`config.mk`:
```
export PLATFORM = ihp-sg13g2
export DESIGN_NAME = mult_div_unit
export DESIGN_NICKNAME = d
export VERILOG_FILES = /design/src/rtl/mult_div_unit.sv
export SDC_FILE = /design/constraint.sdc
export NUM_CORES = 1
export LEC_CHECK = 0
export ABC_CLOCK_PERIOD_IN_PS = 3790
export BUFFER_PORTS_ARGS = -buffer_cell sg13g2_buf_4
export CAP_MARGIN = 30
export CORE_MARGIN = 22
export CORE_UTILIZATION = 50
export CTS_BUF_LIST = sg13g2_buf_16
export DETAILED_ROUTE_END_ITERATION = 12
export PLACE_DENSITY = 0.69
export SETUP_SLACK_MARGIN = 0.1
export SYNTH_ARGS = -nofsm -noshare
export SYNTH_HDL_FRONTEND = slang
export SYNTH_SLANG_ARGS = --single-unit
```
`constraint.sdc`:
```
create_clock -name clk -period 3.79 [get_ports clk]
set_clock_uncertainty 0.05 [all_clocks]
set_input_delay 0.1895 -clock clk [delete_from_list [all_inputs] [get_ports clk]]
set_output_delay 0.1895 -clock clk [all_outputs]
set_load 0.02 [all_outputs]
```
`src/rtl/mult_div_unit.sv`:
```
// Iterative MIPS multiply/divide unit holding the HI/LO pair.
// Shift-add multiply and restoring divide run on magnitudes; the sign is fixed up in one extra cycle.
module mult_div_unit #(
    parameter int WIDTH = 32
) (
    input  logic             clk,
    input  logic             rst_n,
    input  logic             Start,
    input  logic [1:0]       Op,
    input  logic [WIDTH-1:0] A,
    input  logic [WIDTH-1:0] B,
    input  logic             HiWrite,
    input  logic             LoWrite,
    output logic [WIDTH-1:0] Hi,
    output logic [WIDTH-1:0] Lo,
    output logic             Busy,
    output logic             Done
);
    localparam int ITER = WIDTH;
    localparam int CW   = $clog2(ITER);
    localparam logic [CW-1:0] LAST = CW'(ITER - 1);

    typedef enum logic [1:0] {S_IDLE, S_RUN, S_FIX} state_t;

    state_t             r_state, w_next;
    logic               w_busy, w_fix, w_start, w_mt;
    logic [CW-1:0]      r_cnt;
    logic               r_div, r_neg, r_sa;
    logic [WIDTH-1:0]   r_b, r_rem, r_hi, r_lo;
    logic [2*WIDTH-1:0] r_acc;
    logic               r_done;

    // FSM: state register
    always_ff @(posedge clk or negedge rst_n) begin
        if (!rst_n) r_state <= S_IDLE;
        else        r_state <= w_next;
    end

    // FSM: next state
    always_comb begin
        w_next = r_state;
        case (r_state)
            S_IDLE:  if (Start) w_next = S_RUN;
            S_RUN:   if (r_cnt == LAST) w_next = S_FIX;
            S_FIX:   w_next = S_IDLE;
            default: w_next = S_IDLE;
        endcase
    end

    // FSM: outputs
    always_comb begin
        w_busy  = (r_state != S_IDLE);
        w_fix   = (r_state == S_FIX);
        w_start = (r_state == S_IDLE) && Start;
        w_mt    = (r_state == S_IDLE) && !Start;
    end

    // Operand magnitudes; unsigned ops (Op[0]=1) pass through raw
    logic             w_sa, w_sb;
    logic [WIDTH-1:0] w_abs_a, w_abs_b;
    always_comb begin
        w_sa    = ~Op[0] & A[WIDTH-1];
        w_sb    = ~Op[0] & B[WIDTH-1];
        w_abs_a = w_sa ? -A : A;
        w_abs_b = w_sb ? -B : B;
    end

    // One iteration of each algorithm
    logic [WIDTH:0]     w_addend, w_madd, w_rsh, w_diff;
    logic [2*WIDTH-1:0] w_mul_nxt;
    logic [WIDTH-1:0]   w_q_nxt, w_rem_nxt;
    always_comb begin
        w_addend  = r_acc[0] ? {1'b0, r_b} : {(WIDTH+1){1'b0}};
        w_madd    = {1'b0, r_acc[2*WIDTH-1:WIDTH]} + w_addend;
        w_mul_nxt = {w_madd, r_acc[WIDTH-1:1]};
        w_rsh     = {r_rem, r_acc[WIDTH-1]};
        w_diff    = w_rsh - {1'b0, r_b};
        w_q_nxt   = {r_acc[WIDTH-2:0], ~w_diff[WIDTH]};
        // Partial remainder stays below the divisor, so WIDTH bits suffice after the compare
        w_rem_nxt = w_diff[WIDTH] ? w_rsh[WIDTH-1:0] : w_diff[WIDTH-1:0];
    end

    // Sign correction; divide-by-zero forces an all-ones quotient, remainder already equals A
    logic [2*WIDTH-1:0] w_prod;
    logic [WIDTH-1:0]   w_quo, w_rem;
    always_comb begin
        w_prod = r_neg ? -r_acc : r_acc;
        w_quo  = (r_b == '0) ? {WIDTH{1'b1}}
               : (r_neg ? -r_acc[WIDTH-1:0] : r_acc[WIDTH-1:0]);
        w_rem  = r_sa ? -r_rem : r_rem;
    end

    always_ff @(posedge clk or negedge rst_n) begin
        if (!rst_n) begin
            r_cnt <= '0;
            r_div <= 1'b0;
            r_neg <= 1'b0;
            r_sa  <= 1'b0;
            r_b   <= '0;
            r_rem <= '0;
            r_acc <= '0;
        end else if (w_start) begin
            r_cnt <= '0;
            r_div <= Op[1];
            r_neg <= w_sa ^ w_sb;
            r_sa  <= w_sa;
            r_b   <= w_abs_b;
            r_rem <= '0;
            r_acc <= {{WIDTH{1'b0}}, w_abs_a};
        end else if (r_state == S_RUN) begin
            r_cnt <= r_cnt + 1'b1;
            if (r_div) begin
                r_acc[WIDTH-1:0] <= w_q_nxt;
                r_rem            <= w_rem_nxt;
            end else begin
                r_acc <= w_mul_nxt;
            end
        end
    end

    always_ff @(posedge clk or negedge rst_n) begin
        if (!rst_n) begin
            r_hi   <= '0;
            r_lo   <= '0;
            r_done <= 1'b0;
        end else begin
            r_done <= w_fix;
            if (w_fix) begin
                if (r_div) begin
                    r_hi <= w_rem;
                    r_lo <= w_quo;
                end else begin
                    r_hi <= w_prod[2*WIDTH-1:WIDTH];
                    r_lo <= w_prod[WIDTH-1:0];
                end
            end else if (w_mt) begin
                if (HiWrite) r_hi <= A;
                if (LoWrite) r_lo <= A;
            end
        end
    end

    assign Hi   = r_hi;
    assign Lo   = r_lo;
    assign Busy = w_busy;
    assign Done = r_done;

endmodule

```
# Word level (Yosys, flattened, before mapping)

Index checks and enable logic that the tools add are counted.

Input bits: 71
Logic and storage cells: 75
Output and inout port bits: 66
Flip-flop bits (word level): 203

Muxes and demuxes: 28
Bitwise gates (word level): 5
Reductions and logical operators: 16
Eq/ne operators: 6
Add/sub/neg operators: 8

Operator list:

| operator                                                         | count |
|---|---|
| 32-bit 2-to-1 mux                                                | 20 |
| 64-bit 2-to-1 mux                                                | 3 |
| 32-bit negator                                                   | 4 |
| 64-bit negator                                                   | 1 |
| 32-bit by 32-bit adder with 33-bit output                        | 1 |
| 33-bit by 32-bit subtractor with 33-bit output                   | 1 |
| 32-bit logical NOT                                               | 1 |
| 2-bit nonzero test                                               | 6 |
| 5-bit 2-to-1 mux                                                 | 2 |
| 2-bit AND reduction                                              | 5 |
| 2-bit != test (second input constant)                            | 3 |
| 5-bit by 1-bit adder with 5-bit output (second input constant)   | 1 |
| 5-bit == test (second input constant)                            | 1 |
| 2-bit 2-to-1 mux                                                 | 2 |
| 2-bit one-hot mux with 2 select lines                            | 1 |
| 1-bit AND                                                        | 2 |
| 2-bit by 1-bit == test with 1-bit output (second input constant) | 1 |
| 2-bit == test (second input constant)                            | 1 |
| 1-bit logical AND                                                | 2 |
| 2-bit logical NOT                                                | 1 |
| 1-bit NOT                                                        | 2 |
| 1-bit logical NOT                                                | 1 |
| 1-bit XOR                                                        | 1 |

# Depth between registers and ports, before layout

Gate-level depths: netlist of the first run.

Depth after elaboration: 5
Mapped depth: 26
Gate-level depth less buffers: 17

# Worst setup path before layout of the first run

OpenSTA, ideal clock, no wires.

Kind: register -> register
Start point: reg r_acc[0]
End point: reg r_hi[31] (netlist: Hi[31])
Cell stages (with the launch flop): 26
Library setup time: 132 ps
Data arrival time: 3,042 ps
Buffers on the path: 9
Data required time: 3,608 ps
Clock period less this slack: 3,225 ps
Path slack: 565 ps
Cell sequence: dfrbpq_1 -> buf_8 -> or4_1 -> buf_4 -> nor3_2 -> nand4_1 -> buf_2 -> nor4_2 -> nand4_1 -> buf_4 -> nor4_2 -> nand4_1 -> buf_4 -> or4_1 -> buf_4 -> nand3b_1 -> or4_1 -> buf_2 -> or3_1 -> buf_4 -> nor4_2 -> nand2b_2 -> buf_4 -> nor3_2 -> or4_1 -> nand4_1

Cells in the longest elaborated chain, start to end: 4

RTL lines:

| element                          | RTL line | source |
|---|---|---|
| start: declaration               | 30       | `logic [2*WIDTH-1:0] r_acc;` |
| start signal: assignment         | 109      | `r_acc <= {{WIDTH{1'b0}}, w_abs_a};` |
| start signal: indexed assignment | 113      | `r_acc[WIDTH-1:0] <= w_q_nxt;` |
| start signal: assignment         | 116      | `r_acc <= w_mul_nxt;` |
| 64-bit negator                   | 87       | `w_prod = r_neg ? -r_acc : r_acc;` |
| 64-bit 2-to-1 mux                | 87       |  |
| 32-bit 2-to-1 mux                | 129      | `if (r_div) begin` |
| 32-bit 2-to-1 mux                | 128      | `if (w_fix) begin` |
| end signal: assignment           | 130      | `r_hi <= w_rem;` |
| end signal: assignment           | 133      | `r_hi <= w_prod[2*WIDTH-1:WIDTH];` |
| end: declaration                 | 29       | `logic [WIDTH-1:0] r_b, r_rem, r_hi, r_lo;` |

Every way passes these cells.
A chain may end at the register's enable or synchronous reset.

# Final worst setup path of the first run

Start point: reg r_acc[2]
End point: reg r_hi[30] (netlist: Hi[30])

The elaborated chain is that of the path after synthesis.

==> results.cfg, run 1 <==
[clock_network]
clock_sinks = 203
clkSlewWorstSetupHoldPaths_ns = 0.03
cts_buffers = 31
htreeDepth = 2
insertion_delay_ns = 0.26
holdBufCountCts = 0
clockRootBuffer = buf_16
clock_path_buffers = 3
cts_tree = built

[place]
portBuffers = 136
gp_congestion = 0.539
dp_hpwl_um = 57500
place_area_sq_um = 31400
dp.cells = 2427

[worst_setup_path]
cp.arrival_ns = 3.61
end_kind = flop
crit_cells = 19
crit_chain = or4_1 -> nor3_2 -> nand4_1 -> buf_4 -> nor4_2 -> nand4_1 -> nor4_2 -> nand4_1 -> buf_2 -> or4_1 -> nand3b_1 -> or4_1 -> or3_1 -> nor4_2 -> nand2b_2 -> nor3_2 -> nor3_1 -> a21oi_1 -> o21ai_1
reg2reg_depth = 19
cp.required_ns = 3.87
rr_endpoint = Hi[30]
critPathKind = flop to flop
startpoint = r_acc[2]
critPathBufInv = 2
critPathMaxStageDelay_ns = 0.29
crit_slowest_cell = or4_1
crit_family = simple AND/OR/NAND/NOR gates
reg2reg_from = r_acc[2]
cp-start-kind = flop
worst-r2r-setup-slack_ns = 0.26
critPathMaxFanout = 6
cp-endpoint = Hi[30]

[floorplanning]
chipHeight_um = 290
top_level_ports = 137
die_area_sq_um = 84000
coreArea_sq_um = 59500
start_util = 0.508
fp.dieW_um = 290
tapCellCount = 0
rows = 64

[final_layout]
layout_commonest_cell = o21ai_1
drive_gt1_frac = 0.0775
stdcell_count = 2477
layout_common_cells = 343 x o21ai_1, 335 x nand2_1, 230 x buf_1, 203 x dfrbpq_1, 197 x xnor2_1
design_area_sq_um = 33200
area_growth_pct = 9.69
fill_cells = 3370
fin_nets = 2547
antenna_cells = 0

[synth]
yosys_warnings = 1
ys.flop_type = dfrbpq_1
synth_fp_nets = 2450
synth.avg_cell_area_sq_um = 12.7
yosysTopAreaCell = dfrbpq_1
synth_area_leaders = dfrbpq_1 33%, o21ai_1 10%, xnor2_1 9.5%
ys_ff_latch = 203
syn_inst = 2379
netlist_area_sq_um = 30200
ys_types = 32
ys_seq_area_frac = 0.329
synth_top_cell_area_share = 0.329

[timing]
fmax_mhz = 284
setup-violations-final = 0
tns_ns = 0
slew_viol_final = 0
fin_hold_ws_ns = 0.0478
finalCritPeriodShare = 0.930
drv_fanout = 0
hold_viol = 0
worst_pin_slew_ns = 0.789
rsz0062_at_grt = yes
relSlewSlack = 0.685
fin_crit_ns = 3.53

[grt]
grt_pass1_vias = 15400
grt_max_degree = 9
grt_first_pass_wirelength_um = 108000
antenna_found_initial = 0
grt_overflow_total = 0
grtUsageTotal = 0.107

[drt]
wl_metal4_um = 3690
top_layer_used = Metal5
metal2_length_um = 35500
metal3_wirelength_um = 31300
vias = 16300
drt_iter0_drc = 997
avgViaCountPerCell = 6.58
drtPass1Iterations = 5
wl_um = 70600
antenna_left = 0
drc_errors = 0
wire_per_inst_um = 28.5

[run]
cap_violations = 0

[worst_hold_path]
holdCritPathClass = input port to flop

[run_status]
outcome = finished clean

[power_and_ir_drop]
p_leak_uw = 1.82
ir_worst_vdd_mv = 14.7
total_power_uw = 13000
power_density_nw_per_um2 = 393
## what timing repair did
item,CTS,global route
endpoints found under the setup margin,0,33
setup buffers,0,16
gates resized for setup,0,4
## final cells by class
class                   instances  area, sq um  share of cell area
clock buffers                  34         1540              0.0465
inverters                     121          659              0.0199
multi-input cells            1745        17300               0.521
flip-flops and latches        203         9940               0.300
repair buffers                374         3730               0.112
## flip-flops by register name, summed over array words and instances (netlist names)
register and count:
Done 1, r_div 1, r_neg 1, r_rem 32
r_acc 64, Lo 32, r_state 2, r_b 32
Hi 32, r_sa 1, r_cnt 5
## power by group
group / total, uW / switching [uW] / internal [uW]
registers: 5030 / 773 / 4260
logic: 6040 / 3510 / 2530
clock network: 1970 / 663 / 1300
## kinds of logic (layout without fill, tap and decap cells)
family / after synthesis / after routing / synth area share
flops: 203 / 203 / 0.329
simple gates: 853 / 853 / 0.240
buf+inv: 431 / 529 / 0.100
xor+xnor: 260 / 260 / 0.125
compound gates: 625 / 625 / 0.202
mux: 7 / 7 / 0.00420
## metal layers
metal   vias to the layer above  track usage
Metal5                        -            0
Metal4                       12     0.000767
Metal1                     8228            -
Metal2                     7461        0.266
Metal3                      589        0.171
## synth_stat cells (36+ instances only)
cell,number
a22oi_1,88
nand2b_1,42
dfrbpq_1,203
and2_1,45
xor2_1,63
inv_1,121
nand3_1,36
nor3_1,60
nor2_1,166
a21oi_1,132
xnor2_1,197
buf_1,285
o21ai_1,343
nand2_1,335
## worst min path at each step
stage	depth (start not counted)	slack (ns)	endpoint	startpoint
floorplan	2	0.22	r_b[22]	r_b[22]
global placement	2	0.24	Hi[0]	Hi[0]
detailed placement	2	0.25	Hi[0]	Hi[0]
CTS	3	0.02	r_div	Op[1]
global route	3	0.04	r_div	Op[1]
finish	3	0.05	r_div	Op[1]
## worst register-to-register path, stage delays in order, from the launching register on
cell and delay [ns]:
dfrbpq_1 0.22, or4_1 0.29, nor3_2 0.16, nand4_1 0.15
buf_4 0.12, nor4_2 0.14, nand4_1 0.24, nor4_2 0.24
nand4_1 0.14, buf_2 0.11, or4_1 0.24, nand3b_1 0.17
or4_1 0.26, or3_1 0.20, nor4_2 0.19, nand2b_2 0.12
nor3_2 0.14, nor3_1 0.06, a21oi_1 0.09, o21ai_1 0.07
## per-stage QoR
stage / util / setup slack [ns]
after global routing: 0.558 / 0.0576
after detailed placement: 0.529 / 0.169
final: 0.558 / 0.264
after global placement: 0.529 / 0.268
after floorplan: - / 0.565
after CTS: 0.555 / 0.160
No activity file was read; power rests on OpenSTA's default activity.
==> run 2, diff against run 1 <==
==> constraint.sdc (replaced) <==
create_clock -name clk -period 3.79 [get_ports clk]
set_clock_uncertainty 0.05 [all_clocks]
set_input_delay 0.379 -clock clk [delete_from_list [all_inputs] [get_ports clk]]
set_output_delay 0.379 -clock clk [all_outputs]
set_load 0.02 [all_outputs]
==> run 2 against run 1 <==
Setup slack improved by 0.070 ns. First-iteration DRC count increased by 2.1%. Global-route usage about the same. Sequential share of layout area about the same. Largest cell class unchanged. Clock power about the same. Non-clock buffer count decreased by 1. Flip-flop and latch count unchanged. Largest power group unchanged. Cell count about the same. Sequential power about the same. Design area about the same.
==> results.cfg, run 2 (same netlist as run 1, synthesis figures left out) <==
[run_status]
outcome = finished clean

[worst_setup_path]
critPathKind = flop to flop
crit_chain = or4_1 -> nor3_2 -> nand4_1 -> buf_2 -> nor4_2 -> nand4_1 -> buf_2 -> nor4_2 -> nand4_1 -> buf_2 -> or4_1 -> nand3b_1 -> or4_1 -> or3_1 -> nor4_2 -> nand2b_2 -> nor3_2 -> or4_1 -> nand4_1
critPathMaxFanout = 6
cp-start-kind = flop
crit_slowest_cell = or4_1
critPathMaxStageDelay_ns = 0.29
cp.arrival_ns = 3.52
end_kind = flop
cp.required_ns = 3.86
reg2reg_depth = 19

[timing]
tns_ns = 0
setup-violations-final = 0
fmax_mhz = 289
relSlewSlack = 0.700
rsz0062_at_grt = yes
finalCritPeriodShare = 0.912
drv_fanout = 0
slew_viol_final = 0
setup_ws_ns = 0.334
worst_pin_slew_ns = 0.752
hold_viol = 0
fin_crit_ns = 3.46

[floorplanning]
rows = 64
die_area_sq_um = 84000
start_util = 0.508
top_level_ports = 137
chipHeight_um = 290
fp.dieW_um = 290
tapCellCount = 0
coreArea_sq_um = 59500

[clock_network]
clock_path_buffers = 3
clock_sinks = 203
clockRootBuffer = buf_16
htreeDepth = 2
cts_buffers = 31
insertion_delay_ns = 0.26
cts_tree = built
clkSlewWorstSetupHoldPaths_ns = 0.03

[grt]
grt_first_pass_wirelength_um = 108000
antenna_found_initial = 0
metal4_usage = 0.00384
grt_overflow_total = 0
grtUsageTotal = 0.107
grt_use_metal2 = 0.266
grt_max_degree = 9
metal3_usage = 0.169
top_usage_layer = Metal2
grt_pass1_vias = 15700

[drt]
drt_iter0_drc = 1018
drtPass1Iterations = 4
wire_per_inst_um = 28.5
antenna_left = 0
vias = 16200
wl_um = 70400
drc_errors = 0
avgViaCountPerCell = 6.56

[power_and_ir_drop]
ir_worst_vdd_mv = 12.3
power_density_nw_per_um2 = 394
p_leak_uw = 1.83
total_power_uw = 13000

[final_layout]
largest_register = r_acc
fin_util = 0.557
fin_nets = 2546
largest_reg_flops = 64
layout_common_cells = 343 x o21ai_1, 335 x nand2_1, 231 x buf_1, 203 x dfrbpq_1, 197 x xnor2_1
design_area_sq_um = 33100
drive_gt1_frac = 0.0763
area_growth_pct = 9.58
layout_commonest_cell = o21ai_1
antenna_cells = 0

[place]
portBuffers = 136
dp_hpwl_um = 57300
place_area_sq_um = 31500
gp_congestion = 0.535
pre_cts_ws_ns = 0.208

[worst_hold_path]
whs_path_depth = 2
holdCritPathClass = flop to flop

[run]
cap_violations = 0
==> run 2: cell type report <==
type	count	area, sq um
clock buffers	34	1540
inverters	121	659
repair buffers	373	3710
fillers	3347	26300
flip-flops and latches	203	9940
multi-input cells	1745	17300
==> run 2: per-layer routing <==
metal   wire (um)  up-vias
Metal1          -     8226
Metal2      35500     7467
Metal3      31200      549
Metal4       3730        7
Metal5         96        -
==> run 2: what timing repair did <==
action,CTS,global route
setup endpoints to repair,0,22
hold buffers,0,0
gates resized for setup,0,2
hold endpoints to repair,0,0
setup buffers,0,8
==> run 2: final timing paths <==
| path | start | slack [ns] | endpoint |
|---|---|---|---|
| max | r_acc[0] | 0.33 | Hi[31] |
| min reg2reg | Hi[0] | 0.25 | Hi[0] |
| max reg2reg | r_acc[0] | 0.33 | Hi[31] |
| max in group asynchronous | rst_n | 2.41 | r_rem[28] |
| min in group asynchronous | rst_n | 0.28 | r_b[8] |
| min | Hi[0] | 0.25 | Hi[0] |
==> run 2: where the power goes <==
group | internal (uW) | total (uW) | switching (uW)
Clock | 1300 | 1980 | 676
Sequential | 4260 | 5010 | 751
Combinational | 2530 | 6040 | 3510
Total | 8090 | 13000 | 4940
==> run 2: per-stage QoR <==
step,hold slack (ns),cells
2_1_floorplan,0.222,2379
3_3_place_gp,0.233,2434
3_5_place_dp,0.238,2434
4_1_cts,0.239,2468
5_1_grt,0.238,2476
6_report,0.248,2476
==> run 2: worst max-delay path, delay by kind of cell (launching register included) <==
kind / cells / cell delay [ns]
buffers and inverters: 3 / 0.36
flip-flops: 1 / 0.22
AND/OR/NAND/NOR: 16 / 2.68
==> run 3, diff against run 2 <==
Settings changed: ABC_AREA set to 1, ABC_CLOCK_PERIOD_IN_PS 3790 to 3400.
Clock period 3.79 ns to 3.4 ns, I/O delays scaled along.
==> run 3 against run 2 <==
The flow now finishes with violations (negative setup slack). Largest power group unchanged. Clock-buffer cell count unchanged. Sequential share of layout area decreased by 1.3 points. Die area decreased by 4.2%. Wire length increased by 2.0%. Core utilization increased by 5.0 points. Combinational power increased by 31%. Critical path type unchanged.
==> results.cfg, run 3 <==
[drt]
antenna_left = 0
wire_per_inst_um = 26.3
avgViaCountPerCell = 6.39
drtPass1Iterations = 4
vias = 17400
wl_um = 71800
drc_errors = 0
drt_iter0_drc = 1297

[timing]
fin_crit_ns = 3.87
rsz0062_at_grt = yes
worst_pin_slew_ns = 0.519
fmax_mhz = 258
relSlewSlack = 0.793
fin_hold_ws_ns = 0.222
drv_fanout = 0
hold_viol = 0
finalCritPeriodShare = 1.14
setup_ws_ns = -0.472
slew_viol_final = 0
setup-violations-final = 27

[synth]
syn_inst = 2365
ys.flop_type = dfrbpq_1
netlist_area_sq_um = 28700
synth_fp_nets = 2436
yosysMostFrequentCell = nand2_1
synth_top_cell_area_share = 0.346
synth_area_leaders = dfrbpq_1 35%, nand2_1 8.5%, o21ai_1 8.0%
ys_seq_area_frac = 0.346
ys_types = 36
yosys_warnings = 1
ys_top_cells_by_count = 335 x nand2_1, 252 x o21ai_1, 237 x nor2_1
ys_ff_latch = 203
yosysTopAreaCell = dfrbpq_1
synth.avg_cell_area_sq_um = 12.2

[final_layout]
area_growth_pct = 20.5
fill_cells = 3046
layout_common_cells = 367 x buf_1, 294 x nand2_1, 252 x o21ai_1, 219 x nor2_1, 217 x inv_1
drive_gt1_frac = 0.153
antenna_cells = 0
largest_reg_flops = 64
fin_util = 0.607
layout_commonest_cell = buf_1
largest_register = r_acc
fin_nets = 2801

[worst_setup_path]
crit_cells = 48
critPathBufInv = 32
crit_top_cell = buf_1
crit_family = buffers and inverters
crit_slowest_cell = dfrbpq_2
critPathMaxFanout = 2
end_kind = flop
cp.required_ns = 3.48
critPathMaxStageDelay_ns = 0.20
reg2reg_depth = 48
cp.arrival_ns = 3.95
critPathKind = flop to flop
cp-start-kind = flop

[clock_network]
insertion_delay_ns = 0.25
cts_tree = built
clock_sinks = 203
cts_buffers = 31
htreeDepth = 2
clkSlewWorstSetupHoldPaths_ns = 0.02
clock_path_buffers = 3
holdBufCountCts = 0
clockRootBuffer = buf_16

[floorplanning]
chipHeight_um = 284
top_level_ports = 137
fp.dieW_um = 284
rows = 63
die_area_sq_um = 80500
coreArea_sq_um = 57000
start_util = 0.504
tapCellCount = 0

[place]
portBuffers = 136
dp_hpwl_um = 55300
gp_congestion = 0.556

[power_and_ir_drop]
power_density_nw_per_um2 = 456
total_power_uw = 15800
ir_worst_vdd_mv = 8.39
p_leak_uw = 1.63

[grt]
grt_overflow_total = 0
grt_first_pass_wirelength_um = 106000
grt_pass1_vias = 15900
grt_max_degree = 9
grtUsageTotal = 0.110
antenna_found_initial = 0

[worst_hold_path]
whs_path_depth = 3
holdCritPathClass = input port to flop

[run_status]
violations = negative setup slack
outcome = finished with violations

[run]
cap_violations = 0
==> run 3: worst reg2reg max path: cells and delay by family, from the launching register on <==
kind,cells,stage delay (ns)
simple gates,10,0.66
buf+inv,32,2.29
compound gates,6,0.54
flops,1,0.20
==> run 3: layout make-up <==
class	instances	area (sq um)	share of cell area
flip-flops and latches	203	9960	0.288
inverters	241	1410	0.0408
clock buffers	34	1540	0.0445
repair buffers	550	5690	0.164
multi-input cells	1703	16000	0.463
==> run 3: repair_timing <==
action	CTS	global route
gates resized for setup	26	170
pin swaps	9	59
endpoints found under the hold margin	0	0
setup buffers	71	75
setup endpoints to repair	49	84
cloned	0	0
==> run 3: routing by layer <==
layer | global-route usage | routed length [um]
Metal2 | 0.261 | 34400
Metal3 | 0.179 | 32100
Metal4 | 0.00728 | 5380
Metal5 | 0 | 7
==> run 3: logic make-up after synthesis <==
kind of cell              synth area share
AOI/OAI and AO/OA                    0.199
and+or+nand+nor                      0.305
muxes                             0.000631
DFF                                  0.346
buffers and inverters                0.115
xor gates and xnor gates            0.0354
==> run 3: power breakdown <==
part	switching [uW]	internal, uW	total, uW
logic	4470	3440	7910
registers	802	4880	5690
clock network	746	1450	2200
==> run 3: per-stage QoR <==
step | setup WS, ns | TNS, ns | area [sq um] | cells
after floorplan | -0.0559 | -0.147 | 28800 | 2365
after global placement | -0.0227 | -0.0463 | 30900 | 2551
after detailed placement | -0.150 | -1.84 | 30900 | 2551
after CTS | 0.00930 | 0 | 33100 | 2656
after global routing | -0.658 | -21.02 | 34600 | 2731
final | -0.472 | -5.87 | 34600 | 2731
==> run 3: path summary, 6_finish.rpt <==
path	from	endpoint	slack [ns]
min in group asynchronous	rst_n	r_b[4]	0.39
hold reg to reg	r_rem[28]	r_rem[28]	0.25
setup / recovery	r_acc[31]	r_rem[10]	-0.47
hold / removal	A[31]	r_acc[31]	0.22
setup reg to reg	r_acc[31]	r_rem[10]	-0.47
max in group asynchronous	rst_n	r_state[0]	2.09
